## src/rtl/statreg_wr_ctrl.sv

```systemverilog
// Status-flag write controller: clears flags 1..7 after reset, then round-robin
// arbitrates single-flag writes onto the one we/wa/wd port and keeps a shadow copy.
module statreg_wr_ctrl #(
  parameter int NREQ = 4,
  parameter int AW   = 3
) (
  input  logic              clk,
  input  logic              rst_n,
  input  logic [NREQ-1:0]   req_valid,
  input  logic [NREQ*AW-1:0] req_addr,
  input  logic [NREQ-1:0]   req_data,
  output logic [NREQ-1:0]   req_ready,
  output logic              we,
  output logic [AW-1:0]     wa,
  output logic              wd,
  output logic              err_addr0,
  output logic              busy,
  output logic              init_done,
  output logic [7:0]        shadow
);
  localparam int PW = (NREQ > 1) ? $clog2(NREQ) : 1;

  typedef enum logic [1:0] {S_INIT, S_IDLE, S_WRITE} state_e;

  state_e                  state_q, state_d;
  logic [AW-1:0]           cnt_q, cnt_d;
  logic [PW-1:0]           ptr_q, ptr_d;
  logic [NREQ-1:0]         req_ready_q, req_ready_d;
  logic                    we_q, we_d;
  logic [AW-1:0]           wa_q, wa_d;
  logic                    wd_q, wd_d;
  logic                    err_q, err_d;
  logic                    busy_q, busy_d;
  logic                    init_done_q, init_done_d;
  logic [7:0]              shadow_q, shadow_d;

  logic [NREQ-1:0][AW-1:0] addr_arr;
  logic                    found;
  logic [PW-1:0]           win;
  logic [PW:0]             idx;

  assign addr_arr = req_addr;

  // First valid requester at or after the pointer, wrapping around.
  always_comb begin
    found = 1'b0;
    win   = '0;
    idx   = '0;
    for (int k = 0; k < NREQ; k++) begin
      idx = {1'b0, ptr_q} + (PW+1)'(k);
      if (idx >= (PW+1)'(NREQ)) idx = idx - (PW+1)'(NREQ);
      if (!found && req_valid[idx[PW-1:0]]) begin
        found = 1'b1;
        win   = idx[PW-1:0];
      end
    end
  end

  always_comb begin
    state_d     = state_q;
    cnt_d       = cnt_q;
    ptr_d       = ptr_q;
    req_ready_d = '0;
    we_d        = 1'b0;
    wa_d        = wa_q;
    wd_d        = wd_q;
    err_d       = 1'b0;
    busy_d      = busy_q;
    init_done_d = init_done_q;
    shadow_d    = shadow_q;
    unique case (state_q)
      S_INIT: begin
        // 3-bit counter wraps 7->0, which marks the clear sequence finished
        if (cnt_q != '0) begin
          we_d   = 1'b1;
          wa_d   = cnt_q;
          wd_d   = 1'b0;
          cnt_d  = cnt_q + 1'b1;
          busy_d = 1'b1;
        end else begin
          init_done_d = 1'b1;
          busy_d      = 1'b0;
          state_d     = S_IDLE;
        end
      end
      S_IDLE: begin
        busy_d = 1'b0;
        if (found) begin
          req_ready_d[win] = 1'b1;
          wa_d    = addr_arr[win];
          wd_d    = req_data[win];
          we_d    = (addr_arr[win] != '0);
          err_d   = (addr_arr[win] == '0);
          ptr_d   = (win == PW'(NREQ-1)) ? '0 : win + 1'b1;
          busy_d  = 1'b1;
          state_d = S_WRITE;
        end
      end
      S_WRITE: begin
        if (we_q) shadow_d[wa_q] = wd_q;
        busy_d  = 1'b0;
        state_d = S_IDLE;
      end
      default: state_d = S_INIT;
    endcase
    shadow_d[0] = 1'b1;
  end

  always_ff @(posedge clk or negedge rst_n) begin
    if (!rst_n) begin
      state_q     <= S_INIT;
      cnt_q       <= AW'(1);
      ptr_q       <= '0;
      req_ready_q <= '0;
      we_q        <= 1'b0;
      wa_q        <= '0;
      wd_q        <= 1'b0;
      err_q       <= 1'b0;
      busy_q      <= 1'b1;
      init_done_q <= 1'b0;
      shadow_q    <= 8'h01;
    end else begin
      state_q     <= state_d;
      cnt_q       <= cnt_d;
      ptr_q       <= ptr_d;
      req_ready_q <= req_ready_d;
      we_q        <= we_d;
      wa_q        <= wa_d;
      wd_q        <= wd_d;
      err_q       <= err_d;
      busy_q      <= busy_d;
      init_done_q <= init_done_d;
      shadow_q    <= shadow_d;
    end
  end

  assign req_ready = req_ready_q;
  assign we        = we_q;
  assign wa        = wa_q;
  assign wd        = wd_q;
  assign err_addr0 = err_q;
  assign busy      = busy_q;
  assign init_done = init_done_q;
  assign shadow    = shadow_q;
endmodule

```

## config.mk

```make
export PLATFORM = ihp-sg13g2
export DESIGN_NAME = statreg_wr_ctrl
export DESIGN_NICKNAME = d
export VERILOG_FILES = /design/src/rtl/statreg_wr_ctrl.sv
export SDC_FILE = /design/constraint.sdc
export NUM_CORES = 1
export LEC_CHECK = 0
export ABC_AREA = 1
export BUFFER_PORTS_ARGS = -buffer_cell sg13g2_buf_1
export CAP_MARGIN = 20
export CORE_MARGIN = 18
export CORE_UTILIZATION = 50
export DETAILED_ROUTE_END_ITERATION = 12
export HOLD_SLACK_MARGIN = 0.08
export PLACE_DENSITY_LB_ADDON = 0.25
export SETUP_SLACK_MARGIN = 0.1
export SLEW_MARGIN = 20
export SYNTH_ARGS = -nofsm -noshare
export SYNTH_HDL_FRONTEND = slang
export SYNTH_SLANG_ARGS = --single-unit
```

## constraint.sdc

```tcl
create_clock -name clk -period 1.5 [get_ports clk]
set_input_delay 0.075 -clock clk [delete_from_list [all_inputs] [get_ports clk]]
set_output_delay 0.075 -clock clk [all_outputs]
set_load 0.05 [all_outputs]
```

## ihp-sg13g2_excerpts/config.mk

```make
# Some lines of ihp-sg13g2/config.mk
# A value set with ?= is a default, which the design's own settings replace.
export DONT_USE_CELLS += \
sg13g2_lgcp_1 \
sg13g2_sighold \
sg13g2_slgcp_1 \
sg13g2_dfrbp_2
export CORE_MARGIN ?= 17.5
export PLACE_DENSITY ?= 0.65
export MIN_ROUTING_LAYER    ?= Metal2
export MAX_ROUTING_LAYER    ?= Metal5
```

## ihp-sg13g2_excerpts/tech.lef

```lef
# Some lines of ihp-sg13g2/lef/sg13g2_tech.lef
LAYER Metal2
  TYPE ROUTING ;
  DIRECTION VERTICAL ;
  PITCH 0.48 ;
  WIDTH 0.20 ;
END Metal2
LAYER Metal3
  TYPE ROUTING ;
  DIRECTION HORIZONTAL ;
  PITCH 0.42 ;
  WIDTH 0.20 ;
END Metal3
LAYER Metal4
  TYPE ROUTING ;
  DIRECTION VERTICAL ;
  PITCH 0.48 ;
  WIDTH 0.20 ;
END Metal4
LAYER Metal5
  TYPE ROUTING ;
  DIRECTION HORIZONTAL ;
  PITCH 0.42 ;
  WIDTH 0.20 ;
END Metal5
# Some lines of ihp-sg13g2/lef/sg13g2_stdcell.lef
SITE CoreSite
  CLASS CORE ;
  SIZE 0.48 BY 3.78 ;
END CoreSite
```

## ihp-sg13g2_excerpts/setRC.tcl

```tcl
# Some lines of ihp-sg13g2/setRC.tcl
# Resistance in kohm and capacitance in pF, per um of wire. Final timing uses extracted values instead.
set_layer_rc -layer Metal2 -resistance 2.53519E-03 -capacitance 1.69121E-04
set_layer_rc -layer Metal3 -resistance 1.54329E-03 -capacitance 1.82832E-04
set_layer_rc -layer Metal4 -resistance 6.31424E-04 -capacitance 1.66454E-04
set_layer_rc -layer Metal5 -resistance 6.84051E-04 -capacitance 8.57431E-05
set_wire_rc -signal -resistance 2.07259E-03 -capacitance 1.73072E-04
set_wire_rc -clock -resistance 2.48603E-03 -capacitance 1.44812E-04
```

## ihp-sg13g2_excerpts/cells.lib

```liberty
/* Parts of the Liberty data used for synthesis and timing (excerpt, values as in the source).
   Cells: for some kinds of gate, the type with the most total area after synthesis of the first
   run. It also covers part of the worst setup path after layout of the first run. Some of that
   path's arcs have their delay table, in full. Where several tables fit an arc's edges, the slowest
   sets its delay; tables that set no delay on this path are left out. The other tables are samples,
   cut to their first index points. Everything else is left out. */
/* ihp-sg13g2/lib/sg13g2_stdcell_typ_1p20V_25C.lib */
library (sg13g2_stdcell_typ_1p20V_25C) {
  delay_model : table_lookup;
  capacitive_load_unit (1,pf);
  leakage_power_unit : "1pW";
  time_unit : "1ns";
  voltage_unit : "1V";
  input_threshold_pct_fall : 50;
  input_threshold_pct_rise : 50;
  nom_temperature : 25;
  nom_voltage : 1.2;
  output_threshold_pct_fall : 50;
  output_threshold_pct_rise : 50;
  slew_lower_threshold_pct_fall : 20;
  slew_lower_threshold_pct_rise : 20;
  slew_upper_threshold_pct_fall : 80;
  slew_upper_threshold_pct_rise : 80;
  operating_conditions (sg13g2_stdcell_typ_1p20V_25C) {
    process : 1;
    temperature : 25;
    voltage : 1.2;
  }
  lu_table_template (TIMING_DELAY_7x7ds1) {
    variable_1 : input_net_transition;
    variable_2 : total_output_net_capacitance;
  }
  power_lut_template (passive_POWER_7x1ds1) {
    variable_1 : input_transition_time;
  }
  cell (sg13g2_buf_1) {
    area : 7.2576;
    pin (X) {
      direction : "output";
      function : "A";
      timing () {
        related_pin : "A";
        timing_sense : positive_unate;
        timing_type : combinational;
        cell_fall (TIMING_DELAY_7x7ds1) {
          index_1 ("0.0186, 0.0966, 0.174, 0.3294, 0.6408, 1.263, 2.5074");
          index_2 ("0.001, 0.0234, 0.039, 0.0648, 0.108, 0.18, 0.3");
          values ( \
            "0.0526983, 0.107891, 0.142774, 0.200168, 0.296146, 0.455843, 0.722237", \
            "0.0854813, 0.142136, 0.177085, 0.234525, 0.330515, 0.491617, 0.756459", \
            "0.105421, 0.163464, 0.198522, 0.256115, 0.352066, 0.511884, 0.778005", \
            "0.132725, 0.194589, 0.229552, 0.287209, 0.383192, 0.54323, 0.809102", \
            "0.16867, 0.237272, 0.27227, 0.32979, 0.425438, 0.585066, 0.851331", \
            "0.212305, 0.292907, 0.329177, 0.387075, 0.482603, 0.641712, 0.908017", \
            "0.262584, 0.362418, 0.402889, 0.463657, 0.559591, 0.719389, 0.985341" \
          );
        }
      }
    }
    pin (A) {
      direction : "input";
      capacitance : 0.00226339;
    }
  }
  cell (sg13g2_dfrbpq_1) {
    area : 48.9888;
    cell_leakage_power : 510.516;
    pin (Q) {
      direction : "output";
      function : "IQ";
    }
    pin (CLK) {
      direction : "input";
      capacitance : 0.00276968;
      internal_power () {
        rise_power (passive_POWER_7x1ds1) {
          index_1 ("0.0186, 0.0966");
          values ( \
            "0.0110468, 0.0106605" \
          );
        }
      }
    }
    pin (D) {
      direction : "input";
      capacitance : 0.00141962;
    }
    pin (RESET_B) {
      direction : "input";
      capacitance : 0.00508666;
    }
    ff (IQ,IQN) {
      clear : "RESET_B'";
      clocked_on : "CLK";
      next_state : "D";
    }
  }
  cell (sg13g2_inv_1) {
    area : 5.4432;
    cell_leakage_power : 63.0032;
    pin (Y) {
      direction : "output";
      function : "!(A)";
    }
    pin (A) {
      direction : "input";
      capacitance : 0.00286745;
    }
  }
  cell (sg13g2_nand2_1) {
    area : 7.2576;
    cell_leakage_power : 81.2456;
    pin (Y) {
      direction : "output";
      function : "!(A*B)";
    }
    pin (A) {
      direction : "input";
      capacitance : 0.00288593;
    }
    pin (B) {
      direction : "input";
      capacitance : 0.00297812;
    }
  }
  cell (sg13g2_nand3_1) {
    area : 9.072;
    pin (Y) {
      direction : "output";
      function : "!(A*B*C)";
      timing () {
        related_pin : "B";
        timing_sense : negative_unate;
        timing_type : combinational;
        cell_rise (TIMING_DELAY_7x7ds1) {
          index_1 ("0.0186, 0.0966, 0.174, 0.3294, 0.6408, 1.263, 2.5074");
          index_2 ("0.001, 0.0234, 0.039, 0.0648, 0.108, 0.18, 0.3");
          values ( \
            "0.0295372, 0.0930953, 0.136422, 0.208544, 0.327595, 0.527243, 0.85908", \
            "0.057047, 0.136423, 0.18092, 0.252667, 0.372284, 0.571684, 0.903882", \
            "0.0721303, 0.171405, 0.220565, 0.294749, 0.414805, 0.614123, 0.946171", \
            "0.0919035, 0.226326, 0.287454, 0.373062, 0.500542, 0.702267, 1.03455", \
            "0.116275, 0.306293, 0.388494, 0.499949, 0.652717, 0.873069, 1.21365", \
            "0.142293, 0.409546, 0.527117, 0.676919, 0.880621, 1.15463, 1.53984", \
            "0.164137, 0.535143, 0.703779, 0.922972, 1.20536, 1.57533, 2.06682" \
          );
        }
      }
    }
    pin (A) {
      direction : "input";
      capacitance : 0.00287977;
    }
    pin (B) {
      direction : "input";
      capacitance : 0.00300949;
    }
    pin (C) {
      direction : "input";
      capacitance : 0.00297917;
    }
  }
  cell (sg13g2_nor2_1) {
    area : 7.2576;
    cell_leakage_power : 82.9235;
    pin (Y) {
      direction : "output";
      function : "!(A+B)";
    }
    pin (A) {
      direction : "input";
      capacitance : 0.00304068;
    }
    pin (B) {
      direction : "input";
      capacitance : 0.00291906;
    }
  }
  cell (sg13g2_o21ai_1) {
    area : 9.072;
    cell_leakage_power : 126.64;
    pin (Y) {
      direction : "output";
      function : "!((A1+A2)*B1)";
    }
    pin (A1) {
      direction : "input";
      capacitance : 0.00337155;
    }
    pin (A2) {
      direction : "input";
      capacitance : 0.0033406;
    }
    pin (B1) {
      direction : "input";
      capacitance : 0.00320963;
    }
  }
  cell (sg13g2_xor2_1) {
    area : 14.5152;
    pin (X) {
      direction : "output";
      function : "(A^B)";
      timing () {
        related_pin : "A";
        timing_sense : positive_unate;
        timing_type : combinational;
        when : "!B";
        cell_rise (TIMING_DELAY_7x7ds1) {
          index_1 ("0.0186, 0.0966, 0.174, 0.3294, 0.6408, 1.263, 2.5074");
          index_2 ("0.001, 0.0234, 0.039, 0.0648, 0.108, 0.18, 0.3");
          values ( \
            "0.0718354, 0.20564, 0.296091, 0.445045, 0.694123, 1.10901, 1.8009", \
            "0.108702, 0.241829, 0.332504, 0.481608, 0.731002, 1.14627, 1.83807", \
            "0.133612, 0.266107, 0.356604, 0.505868, 0.755481, 1.17018, 1.86198", \
            "0.170334, 0.302101, 0.392365, 0.541445, 0.790967, 1.2063, 1.8977", \
            "0.222817, 0.356297, 0.446345, 0.594935, 0.844276, 1.25952, 1.95092", \
            "0.293503, 0.432867, 0.521934, 0.669898, 0.91868, 1.33356, 2.0253", \
            "0.387629, 0.541088, 0.629822, 0.776436, 1.02483, 1.43892, 2.13028" \
          );
        }
      }
    }
    pin (A) {
      direction : "input";
      capacitance : 0.00574527;
    }
    pin (B) {
      direction : "input";
      capacitance : 0.00513561;
    }
  }
}
```

==> Word-level counts from Yosys, hierarchy flattened <==
Cells that the tools add are included.
W data, S select, Z words.
{ "word_totals": {"regBits": 26, "input_bits": 22, "out_inout_bits": 20, "wordCells": 107} }
{ "classes": {"n_addsub": 9, "n_lt_le_gt_ge": 12, "n_eq_ne": 6, "mux": 48, "bitwise": 1, "reduce_logical": 20} }
{ "op_table": {"columns": ["operator", "count"], "rows": [
  ["$mux W2", 11],
  ["$mux W1", 18],
  ["$lt A2 B3 Y1 const B", 5],
  ["$bmux W1 S2", 5],
  ["$reduce_and A2 Y1", 5],
  ["$ge A3 B3 Y1 const B", 3],
  ["$mux W3", 3],
  ["$reduce_bool A3 Y1", 3],
  ["$bwmux W8", 1],
  ["$mux W4", 2],
  ["$sub A2 B1 Y2 const B", 4],
  ["$add A2 B2 Y3 const B", 2],
  ["$bmux W3 S2", 1],
  ["$ne A2 B2 Y1 const B", 3],
  ["$pmux W2 S3", 1],
  ["$pmux W3 S2", 1],
  ["$logic_and A1 B1 Y1", 5],
  ["$eq A2 B2 Y1 const B", 2],
  ["$lt A3 B4 Y1 const B", 1],
  ["$pmux W1 S2", 2],
  ["$add A2 B1 Y3 const B", 1],
  ["$add A3 B1 Y3 const B", 1],
  ["$demux W1 S3", 1],
  ["$ge A2 B3 Y1 const B", 1],
  ["12 further kinds", 14]
]} }

==> Logic depth before layout (Yosys ltp) <==
Gate-level depths: netlist of the first run.
{ "logic_depth": {"ltp_word": 20, "depth_mapped": 16, "ltp_nobuf": 16} }

==> Least setup slack after synthesis of the first run <==
No wires, ideal clock.
{ "synth_timing": {"kind": "reg2reg", "startpoint": "reg ptr_q[0]", "endpoint": "reg we_q (netlist: we)", "setup_ps": 119, "t_arrival_ps": 1244, "required_time_ps": 1381, "slack_ps": 137, "stages_incl_launch_ff": 14, "path_buffers": 1, "synth_period_minus_slack_ps": 1363, "path_cell_list": "dfrbpq_1 -> buf_16 -> xnor2_1 -> nor2_2 -> o21ai_1 -> nand2_1 -> nor2b_2 -> nor2_1 -> nand2_1 -> nand2_1 -> nor2_2 -> nand3_1 -> nand2_1 -> nand2_1"} }
{ "synth_between": {"elab_chain_len": 19, "word_cells_on_any_way": 42} }
{ "synth_rtl": {"columns": ["element", "line_no", "rtl"], "rows": [
  ["start: declaration", "27", "logic [PW-1:0] ptr_q, ptr_d;"],
  ["start signal: assignment", "125", "ptr_q <= ptr_d;"],
  ["parallel branches: the longest is 17 deep, another holds $add A2 B1 Y3", null, null],
  ["$mux W1 (*)", "88", "if (found) begin"],
  ["$pmux W1 S2 (*)", "71", "unique case (state_q)"],
  ["via we_d", "29", "logic we_q, we_d;"],
  ["end signal: assignment", "127", "we_q <= we_d;"],
  ["end: declaration", "29", null]
]} }
Mark *: on every way through the listed nets, which the timed path passes. The select of a mux whose other input is x is not followed.
A chain may end at the register's enable or synchronous reset.

==> Final worst setup path of the first run <==
{ "layout_timing": {"startpoint": "reg ptr_q[0]", "endpoint": "reg err_q (netlist: err_addr0)"} }
{ "layout_between": {"elab_chain_len": 19, "word_cells_on_any_way": 42} }
{ "layout_rtl": {"columns": ["element", "line_no", "rtl"], "rows": [
  ["parallel branches: the longest is 17 deep, another holds $add A2 B1 Y3", null, null],
  ["$mux W1 (*)", "88", null],
  ["$mux W1 (*)", "71", null],
  ["via err_d", "32", "logic err_q, err_d;"],
  ["end signal: assignment", "130", "err_q <= err_d;"],
  ["end: declaration", "32", null]
]} }
Marked as above.

==> The excerpt's cells in the synthesized netlist of the first run <==
{ "synth_cell_usage": {"columns": ["cell_type", "count", "total_area_um2"], "rows": [
  ["dfrbpq_1", 26, 1273.7],
  ["nand2_1", 61, 442.7],
  ["nand3_1", 18, 163.3],
  ["nor2_1", 22, 159.7],
  ["o21ai_1", 14, 127.0],
  ["inv_1", 19, 103.4],
  ["xor2_1", 2, 29.0],
  ["buf_1", 1, 7.3],
  ["types not in the excerpt (16)", 37, 417.2],
  ["all cells", 200, 2723.3]
]} }

==> Worst setup path after layout of the first run, arc by arc <==
Extracted parasitics: loads include the wires, and delays are computed at the effective capacitance, not at the whole load.
{ "layout_launch": {"kind": "reg2reg", "launch_clock_arrival_ns": 0.1915} }
{ "layout_path_arcs": {"columns": ["cell_type", "arc", "edges", "input_wire_delay_ns", "input_slew_ns", "fanout", "load_pF", "arc_delay_ns"], "rows": [
  ["dfrbpq_2", "CLK to Q", "rise to rise", 0.0000, 0.0453, 5, 0.0357, 0.2345],
  ["buf_1", "A to X", "rise to rise", 0.0004, 0.0828, 1, 0.0064, 0.0930],
  ["xor2_1", "A to X", "rise to rise", 0.0000, 0.0371, 2, 0.0090, 0.1281],
  ["nor2_1", "B to Y", "rise to fall", 0.0001, 0.0990, 1, 0.0066, 0.0628],
  ["nor2_2", "A to Y", "fall to rise", 0.0000, 0.0412, 3, 0.0178, 0.0978],
  ["nand3_1", "B to Y", "rise to fall", 0.0002, 0.0912, 2, 0.0071, 0.1163],
  ["nor2b_2", "B_N to Y", "fall to fall", 0.0001, 0.0854, 5, 0.0244, 0.1325],
  ["buf_1", "A to X", "fall to fall", 0.0002, 0.0545, 2, 0.0078, 0.0846],
  ["nand3_1", "B to Y", "fall to rise", 0.0001, 0.0339, 1, 0.0084, 0.0569],
  ["nand2_2", "A to Y", "rise to fall", 0.0001, 0.0584, 2, 0.0119, 0.0648],
  ["nor2_2", "A to Y", "fall to rise", 0.0001, 0.0518, 1, 0.0057, 0.0639],
  ["nand3_1", "C to Y", "rise to fall", 0.0001, 0.0458, 2, 0.0074, 0.1050],
  ["nor2_1", "A to Y", "fall to rise", 0.0000, 0.0843, 1, 0.0045, 0.0831]
]} }
{ "layout_path_end": {"t_arrival_ns": 1.5163, "required_time_ns": 1.5661, "slack_ns": 0.0498} }

==> reports/metrics.yaml, run 1 <==
status: "completed"
netlist-cell-type-count: 24
gp_congestion: 0.504
worst_pin_slew_ns: 0.340
synth_warnings: 1
final_cells: 272
syn_to_final_growth_pct: 24.2
route.metal4.wl_um: 146
place_hpwl_um: 4120
relSlewSlack_pct: 86.4
power_density_mw_per_mm2: 1060
finalSetupViolCount: 0
register_area_mm2: 0.00128
ios: 42
wl_metal2_um: 3190
io_buffers: 40
fp.coreArea_mm2: 0.00527
rows: 19
crit_type: "reg -> reg"
finalHoldViolCount: 0
fin_area_mm2: 0.00338
initial_core_util_pct: 51.6
antenna_found_initial: 0
timing.final.crit_share_pct: 96.7
peakVddDrop_uv: 24700
grt_pass1_vias: 1363
fill_cells: 295
design.final.nets: 294
worstPathMaxFanout: 5
die_w_um: 110
die_h_um: 110
syn-cell-area_mm2: 0.00272
drive_above_1_share_pct: 18.8
grt_max_degree: 9
critical_path_buf_inv_count: 2
rsz0062_at_grt: "yes"
cts_sinks: 26
hold_class: "in -> async"
arrival_ns: 1.52
clockBufferDepth: 2
first_iter_violations: 116
finalCriticalPeriod_ns: 1.45
cts_tree: "done"
critPathRequiredTime_ns: 1.57
via_per_inst: 5.41
grt_pass1_wl_um: 8130
critPathTopFamily: "simple AND/OR/NAND/NOR gates"
ys.flop_type: "dfrbpq_1"
ctsHoldBuffers: 0
maxCapViolCount: 0
path_cells: "buf_1 > xor2_1 > nor2_1 > nor2_2 > nand3_1 > nor2b_2 > buf_1 > nand3_1 > nand2_2 > nor2_2 > nand3_1 > nor2_1"
crit_top_cell: "nand3_1"
drv_fanout: 0
cts_inserted_buffers: 5
dieArea_mm2: 0.0121
place_area_mm2: 0.00307
ys_seq_area_share_pct: 46.8
hold-worst-slack_ns: 0.144
totalWireLength_um: 5360
power_w: 0.00359
drcViolationCount: 0
cts_htree_levels: 2
drv_slew: 0
end_kind: "flip-flop"
cts.clk_slew.worst_paths_ns: 0.05
timing.fmax_mhz: 690
fin_skew_ns: 0.00290
cpPeakStageDelay_ns: 0.23
clk_latency_ns: 0.19
crit_path_top_delay_cell: "dfrbpq_2"
vias: 1471
grt.overflow.total: 0
synth_seq_cells: 26
netlist_instances: 200
dpl.cell_count: 252
drtAntennaViolNets: 0
taps: 0
multi_input_area_mm2: 0.00139
root_buffer: "buf_4"
fin_util_pct: 64.1
route.metal3.wl_um: 2030
synth.avg_cell_area_um2: 13.6
antenna_cells: 0
grt_use_total_pct: 5.90
startpoint_type: "flip-flop"
wl_per_cell_um: 19.7
dr.pass1.iters: 4
syn-num-nets: 222
cellLeakagePower_nw: 133
## sequential cells by signal, indices dropped and copies added (netlist names), 2 cells and up
name and flops:
cnt_q 3, shadow 7, wa 3, state_q 2, ptr_q 2, req_ready 4
## synthesized netlist by cell type, types with 3 or more instances
master	n	area share, %
nand2_1	61	16
dfrbpq_1	26	47
nor2_1	22	5.9
inv_1	19	3.8
nand3_1	18	6.0
o21ai_1	14	4.7
a21oi_1	5	1.7
nor2_2	5	2.0
nor3_1	5	1.7
nand2_2	4	1.6
a22oi_1	3	1.2
## layer usage
| layer | vias up | global-route usage (%) | share of wire (%) |
|---|---|---|---|
| Metal5 | - | 0 | 0 |
| Metal4 | 0 | 0.321 | 2.7 |
| Metal3 | 32 | 8.11 | 38 |
| Metal2 | 634 | 16.4 | 59 |
| Metal1 | 805 | - | - |
## cell families after synthesis
| family | synth area share [%] |
|---|---|
| AND/OR/NAND/NOR | 36.8 |
| AO/OA/AOI/OAI | 7.99 |
| XOR/XNOR | 2.13 |
| buffers and inverters | 6.00 |
| flip-flops | 46.8 |
| other | 0.267 |
## final cells by class
type	instances	area share, %
clock inverter	2	0.322
tie	1	0.215
clock buffer	5	2.15
sequential	26	37.7
inverter	20	3.38
multi-input combinational	151	41.0
timing repair buffer	67	15.2
## stage by stage
stage	worst slack (ns)	TNS, ns
global placement	0.00663	0
detailed placement	-0.0119	-0.0119
global route	-0.0976	-0.306
CTS	0.100	0
finish	0.0498	0
floorplan	0.137	0
## final timing paths
| path | cells past startpoint | startpoint | slack, ns | to |
|---|---|---|---|---|
| worst max register to register | 12 | ptr_q[0]$_DFFE_PN0P_ | 0.05 | err_addr0$_DFF_PN0_ |
| max in group asynchronous | 3 | rst_n | 0.93 | req_ready[2]$_DFF_PN0_ |
| worst max-delay path | 12 | ptr_q[0]$_DFFE_PN0P_ | 0.05 | err_addr0$_DFF_PN0_ |
| worst min-delay path | 1 | rst_n | 0.14 | busy$_DFFE_PN1P_ |
| min in group clk | 6 | req_addr[9] | 0.20 | err_addr0$_DFF_PN0_ |
| worst min register to register | 1 | init_done$_DFFE_PN0P_ | 0.29 | init_done$_DFFE_PN0P_ |
## cell usage in the layout (no fill, tap or decap), drive strengths merged, types with 3 or more instances in the layout
cell,n
nor2,27
buf,72
inv,22
nor3,5
nand3,18
o21ai,14
nand2,65
a22oi,3
nor2b,3
dfrbpq,26
a21oi,5
## power by group
part | internal, W | switching [W]
combinational | 0.000707 | 0.00127
sequential | 0.00124 | 0.000104
clock | 0.000127 | 0.000138
## repair_timing
action,CTS,global route
pin swaps,5,21
setup endpoints to repair,7,7
setup buffers,8,5
resized for setup,8,28
Power figures use the tool's default switching activity.
==> run 2: changes to the inputs <==
- PLACE_DENSITY: unset -> 0.76
- PLACE_DENSITY_LB_ADDON: 0.25 -> unset
- SETUP_SLACK_MARGIN: 0.1 -> unset
==> reports/metrics.yaml, run 2 (synthesis gave the netlist of run 1 again) <==
status: "completed"
power_density_mw_per_mm2: 1050
finalSetupViolCount: 0
finalHoldViolCount: 0
cts.clk_slew.worst_paths_ns: 0.05
antenna_found_initial: 0
crit_type: "reg -> reg"
cts_tree: "done"
cts_htree_levels: 2
gp_congestion: 0.557
antenna_cells: 0
hold_class: "in -> async"
maxCapViolCount: 0
drv_fanout: 0
end_kind: "flip-flop"
r2r_setup_slack_ns: 0.05
arrival_ns: 1.54
worstPathMaxFanout: 7
rsz0062_at_grt: "yes"
dieArea_mm2: 0.0121
cts_sinks: 26
largest_register_ffs: 7
taps: 0
fin_skew_ns: 0.000938
r2r-start: "ptr_q[0]$_DFFE_PN0P_"
reg2reg_depth: 14
cellLeakagePower_nw: 139
startpoint: "ptr_q[0]$_DFFE_PN0P_"
crit_path_top_delay_cell: "dfrbpq_2"
drcViolationCount: 0
startpoint_type: "flip-flop"
totalWireLength_um: 5290
cpPeakStageDelay_ns: 0.23
clockBufferDepth: 2
timing.final.crit_share_pct: 97.0
rows: 19
via_per_inst: 5.67
io_buffers: 40
p_clk_share_pct: 7.8
final_cell_mix: "55 x buf_1, 49 x nand2_1, 24 x dfrbpq_1"
vias: 1486
critPathTopFamily: "simple AND/OR/NAND/NOR gates"
drtAntennaViolNets: 0
first_iter_violations: 72
ios: 42
grt_pass1_wl_um: 7990
cts_inserted_buffers: 5
drv_slew: 0
layout_commonest_cell: "buf_1"
worst_pin_slew_ns: 0.309
critPathRequiredTime_ns: 1.58
grt_pass1_vias: 1422
clk_latency_ns: 0.19
crit_end: "we$_DFF_PN0_"
design.final.nets: 284
die_w_um: 110
wl_per_cell_um: 20.2
grt.overflow.total: 0
intPower_w: 0.00198
drive_above_1_share_pct: 16.0
setup_tns_ns: 0
timing.fmax_mhz: 687
initial_core_util_pct: 51.6
comb_power_share_pct: 52.9
root_buffer: "buf_4"
fin_util_pct: 62.2
fp.coreArea_mm2: 0.00527
critical_path_buf_inv_count: 1
path_cells: "buf_8 > nand2_1 > nand2_1 > nor2_1 > o21ai_1 > nand2_1 > nor2b_2 > nor2_2 > nand2_2 > nand2_2 > nor2_1 > nand3_1 > nand2_1 > nand2_1"
p_seq_share_pct: 39.2
syn_to_final_growth_pct: 20.4
die_h_um: 110
worstReg2RegEnd: "we$_DFF_PN0_"
grt_max_degree: 9
place_hpwl_um: 4160
relSlewSlack_pct: 87.7
finalCriticalPeriod_ns: 1.45
crit_top_cell: "nand2_1"
p_switching_w: 0.00146
grt_use_total_pct: 5.83
swShare_pct: 42.4
peakVddDrop_uv: 6210
path_depth: 14
dr.pass1.iters: 4
==> run 2: how the worst min path moves through the flow <==
stage / cells past startpoint / end / slack [ns]
2_1_floorplan: 0 / busy$_DFFE_PN1P_ / 0.17
3_3_place_gp: 1 / init_done$_DFFE_PN0P_ / 0.27
3_5_place_dp: 1 / init_done$_DFFE_PN0P_ / 0.28
4_1_cts: 1 / state_q[0]$_DFFE_PN0P_ / 0.14
5_1_grt: 1 / state_q[0]$_DFFE_PN0P_ / 0.14
6_report: 1 / state_q[0]$_DFFE_PN0P_ / 0.14
==> run 2: power by group through the flow <==
stage	combinational [W]	clock [W]	sequential, W
5_1_grt	0.00202	0.000301	0.00137
2_1_floorplan	0.00102	0	0.00156
3_5_place_dp	0.00159	0	0.00136
6_report	0.00182	0.000269	0.00135
4_1_cts	0.00160	0.000279	0.00135
3_3_place_gp	0.00158	0	0.00135
==> run 2: worst register-to-register path, delay by kind of cell (launching register included) <==
kind / cells / stage delay, ns
AOI/OAI and AO/OA: 1 / 0.13
buffers and inverters: 1 / 0.10
DFF: 1 / 0.23
and+or+nand+nor: 12 / 0.88
==> run 2: what timing repair did <==
item | 4_1_cts | 5_1_grt
setup endpoints to repair | 0 | 9
resized for setup | 0 | 25
setup buffers | 0 | 6
endpoints found under the hold margin | 0 | 0
hold buffers | 0 | 0
==> run 2: stage by stage <==
step / instances / power (W) / hold WS (ns) / setup WS (ns) / cell area (µm²)
finish: 262 / 0.00344 / 0.137 / 0.0450 / 3280
global route: 262 / 0.00369 / 0.142 / -0.0880 / 3280
CTS: 256 / 0.00322 / 0.139 / 0.00627 / 3140
detailed placement: 249 / 0.00295 / 0.275 / 0.0223 / 3060
global placement: 249 / 0.00293 / 0.271 / 0.0414 / 3060
floorplan: 200 / 0.00258 / 0.172 / 0.137 / 2720
==> run 2: layout make-up <==
type	instances	area, µm²
Fill cell	288	2000
Multi-Input combinational cell	151	1360
Sequential cell	26	1280
Timing Repair Buffer	57	437
Inverter	20	116
Clock buffer	5	72.6
Clock inverter	2	10.9
Tie cell	1	7.26
==> run 2: layer usage <==
metal   vias to the layer above  track usage [%]  wire length, µm
Metal3                       28             9.76             2490
Metal5                        -                0                0
Metal4                        0                0              196
Metal1                      788                -                -
Metal2                      670             14.1             2600
==> run 3: changes to the inputs <==
--- a/config.mk
+++ b/config.mk
@@ -12,4 +12,5 @@
 export CORE_UTILIZATION = 50
 export DETAILED_ROUTE_END_ITERATION = 12
+export GPL_ROUTABILITY_DRIVEN = 0
 export HOLD_SLACK_MARGIN = 0.08
 export PLACE_DENSITY = 0.76
==> constraint.sdc (replaced) <==
create_clock -name clk -period 1.5 [get_ports clk]
set_input_delay 0.225 -clock clk [delete_from_list [all_inputs] [get_ports clk]]
set_output_delay 0.225 -clock clk [all_outputs]
set_load 0.05 [all_outputs]
==> reports/metrics.yaml, run 3 (synthesis gave the netlist of run 1 again) <==
dr.pass1.iters: 4
finalCriticalPeriod_ns: 1.50
io_buffers: 40
crit_type: "reg -> reg"
taps: 0
design.final.nets: 290
place_hpwl_um: 4220
comb_power_share_pct: 54.9
finalSetupViolCount: 1
totalWireLength_um: 5580
power_density_mw_per_mm2: 1070
cts_sinks: 26
worst_pin_slew_ns: 0.317
grt_use_total_pct: 6.00
status: "finished with violations"
rows: 19
timing.fmax_mhz: 667
fp.coreArea_mm2: 0.00527
drive_above_1_share_pct: 19.8
cts_htree_levels: 2
wl_metal2_um: 2900
cts_tree: "done"
peakVddDrop_uv: 8500
fin_ws_ns: -0.00000722
route.metal4.wl_um: 199
route.metal3.wl_um: 2480
place_area_mm2: 0.00307
cellLeakagePower_nw: 133
fin_skew_ns: 0.00375
startpoint_type: "flip-flop"
grt.overflow.total: 0
grt_max_degree: 9
antenna_found_initial: 0
intPower_w: 0.00205
post-place-ws_ns: 0.00638
initial_core_util_pct: 51.6
ctsHoldBuffers: 0
critPathRequiredTime_ns: 1.58
violations: "negative setup slack"
layout_commonest_cell: "buf_1"
drcViolationCount: 0
die_w_um: 110
first_iter_violations: 86
p_switching_w: 0.00155
antenna_cells: 0
swShare_pct: 43.0
via_per_inst: 5.59
clk_latency_ns: 0.19
drv_slew: 0
timing.final.crit_share_pct: 100
vias: 1498
worstPathMaxFanout: 7
wl_per_cell_um: 20.8
clockBufferDepth: 2
grt_pass1_vias: 1383
maxCapViolCount: 0
die_h_um: 110
drtAntennaViolNets: 0
finalHoldViolCount: 0
root_buffer: "buf_4"
setup_tns_ns: -0.00000722
dieArea_mm2: 0.0121
end_kind: "flip-flop"
syn_to_final_growth_pct: 23.9
drv_fanout: 0
grt_pass1_wl_um: 8160
arrival_ns: 1.58
rsz0062_at_grt: "yes"
ios: 42
relSlewSlack_pct: 87.3
p_clk_share_pct: 7.5
final_cell_mix: "61 x buf_1, 40 x nand2_1, 25 x nand2_2"
cts_inserted_buffers: 5
fin_area_mm2: 0.00337
cts.clk_slew.worst_paths_ns: 0.05
p_seq_share_pct: 37.6
largest_register_ffs: 7
hold_class: "reg -> reg"
[run 3: changes by cell type in the layout (fill, tap and decap cells not counted), sizes merged]
cell / previous run / this run
buf: 62 / 68
[run 3: area by class of cell]
class	instances	area [µm²]
Clock buffer	5	72.6
Multi-Input combinational cell	151	1400
Fill cell	297	1900
Sequential cell	26	1280
Clock inverter	2	10.9
Timing Repair Buffer	63	490
Inverter	20	114
Tie cell	1	7.26
[run 3: critical path, cell delays in order (launching register included)]
cell and delay [ns]:
dfrbpq_2 0.25, buf_8 0.10, xor2_1 0.15, buf_1 0.11, nand2_2 0.05, nand2_2 0.04
nand2_2 0.06, nand3_1 0.06, nand2_2 0.12, nor2_2 0.15, nand2_2 0.07, nand2_2 0.05
nor2_2 0.04, nand3_1 0.05, nand2_1 0.06, nand2_1 0.04
[run 3: final timing paths]
check | startpoint | to | slack, ns | cells after the start
worst max-delay path | ptr_q[0]$_DFFE_PN0P_ | we$_DFF_PN0_ | -0.000007 | 15
worst min-delay path | init_done$_DFFE_PN0P_ | init_done$_DFFE_PN0P_ | 0.29 | 1
worst max register to register | ptr_q[0]$_DFFE_PN0P_ | we$_DFF_PN0_ | -0.000007 | 15
worst min register to register | init_done$_DFFE_PN0P_ | init_done$_DFFE_PN0P_ | 0.29 | 1
max in group asynchronous | rst_n | shadow[4]$_DFFE_PN0P_ | 0.87 | 2
min in group asynchronous | rst_n | shadow[1]$_DFFE_PN0P_ | 0.33 | 1
[run 3: per-stage QoR]
stage | hold WS [ns] | utilization (%) | total power, W | std cells
3_5_place_dp | 0.280 | 58.2 | 0.00298 | 251
2_1_floorplan | 0.272 | - | 0.00258 | 200
3_3_place_gp | 0.272 | 58.2 | 0.00296 | 251
4_1_cts | 0.294 | 59.8 | 0.00324 | 258
6_report | 0.290 | 64.0 | 0.00360 | 268
5_1_grt | 0.302 | 64.0 | 0.00385 | 268
[run 3: repair_timing]
| item | in CTS | in global routing |
|---|---|---|
| gates resized for setup | 0 | 38 |
| endpoints found under the setup margin | 0 | 7 |
| endpoints found under the hold margin | 0 | 0 |
| setup buffers | 0 | 10 |
[run 3: power groups by stage]
stage	combinational (W)	clock, W	sequential (W)
floorplan	0.00102	0	0.00156
CTS	0.00162	0.000279	0.00134
global route	0.00218	0.000304	0.00137
global placement	0.00161	0	0.00135
detailed placement	0.00162	0	0.00136
finish	0.00198	0.000271	0.00135
[run 3: metal layers]
metal / share of wire, % / vias to the layer above / global-route usage (%)
Metal5: 0 / - / 0
Metal4: 3.6 / 0 / 0
Metal3: 44 / 38 / 9.76
Metal2: 52 / 663 / 14.9
Metal1: - / 797 / -
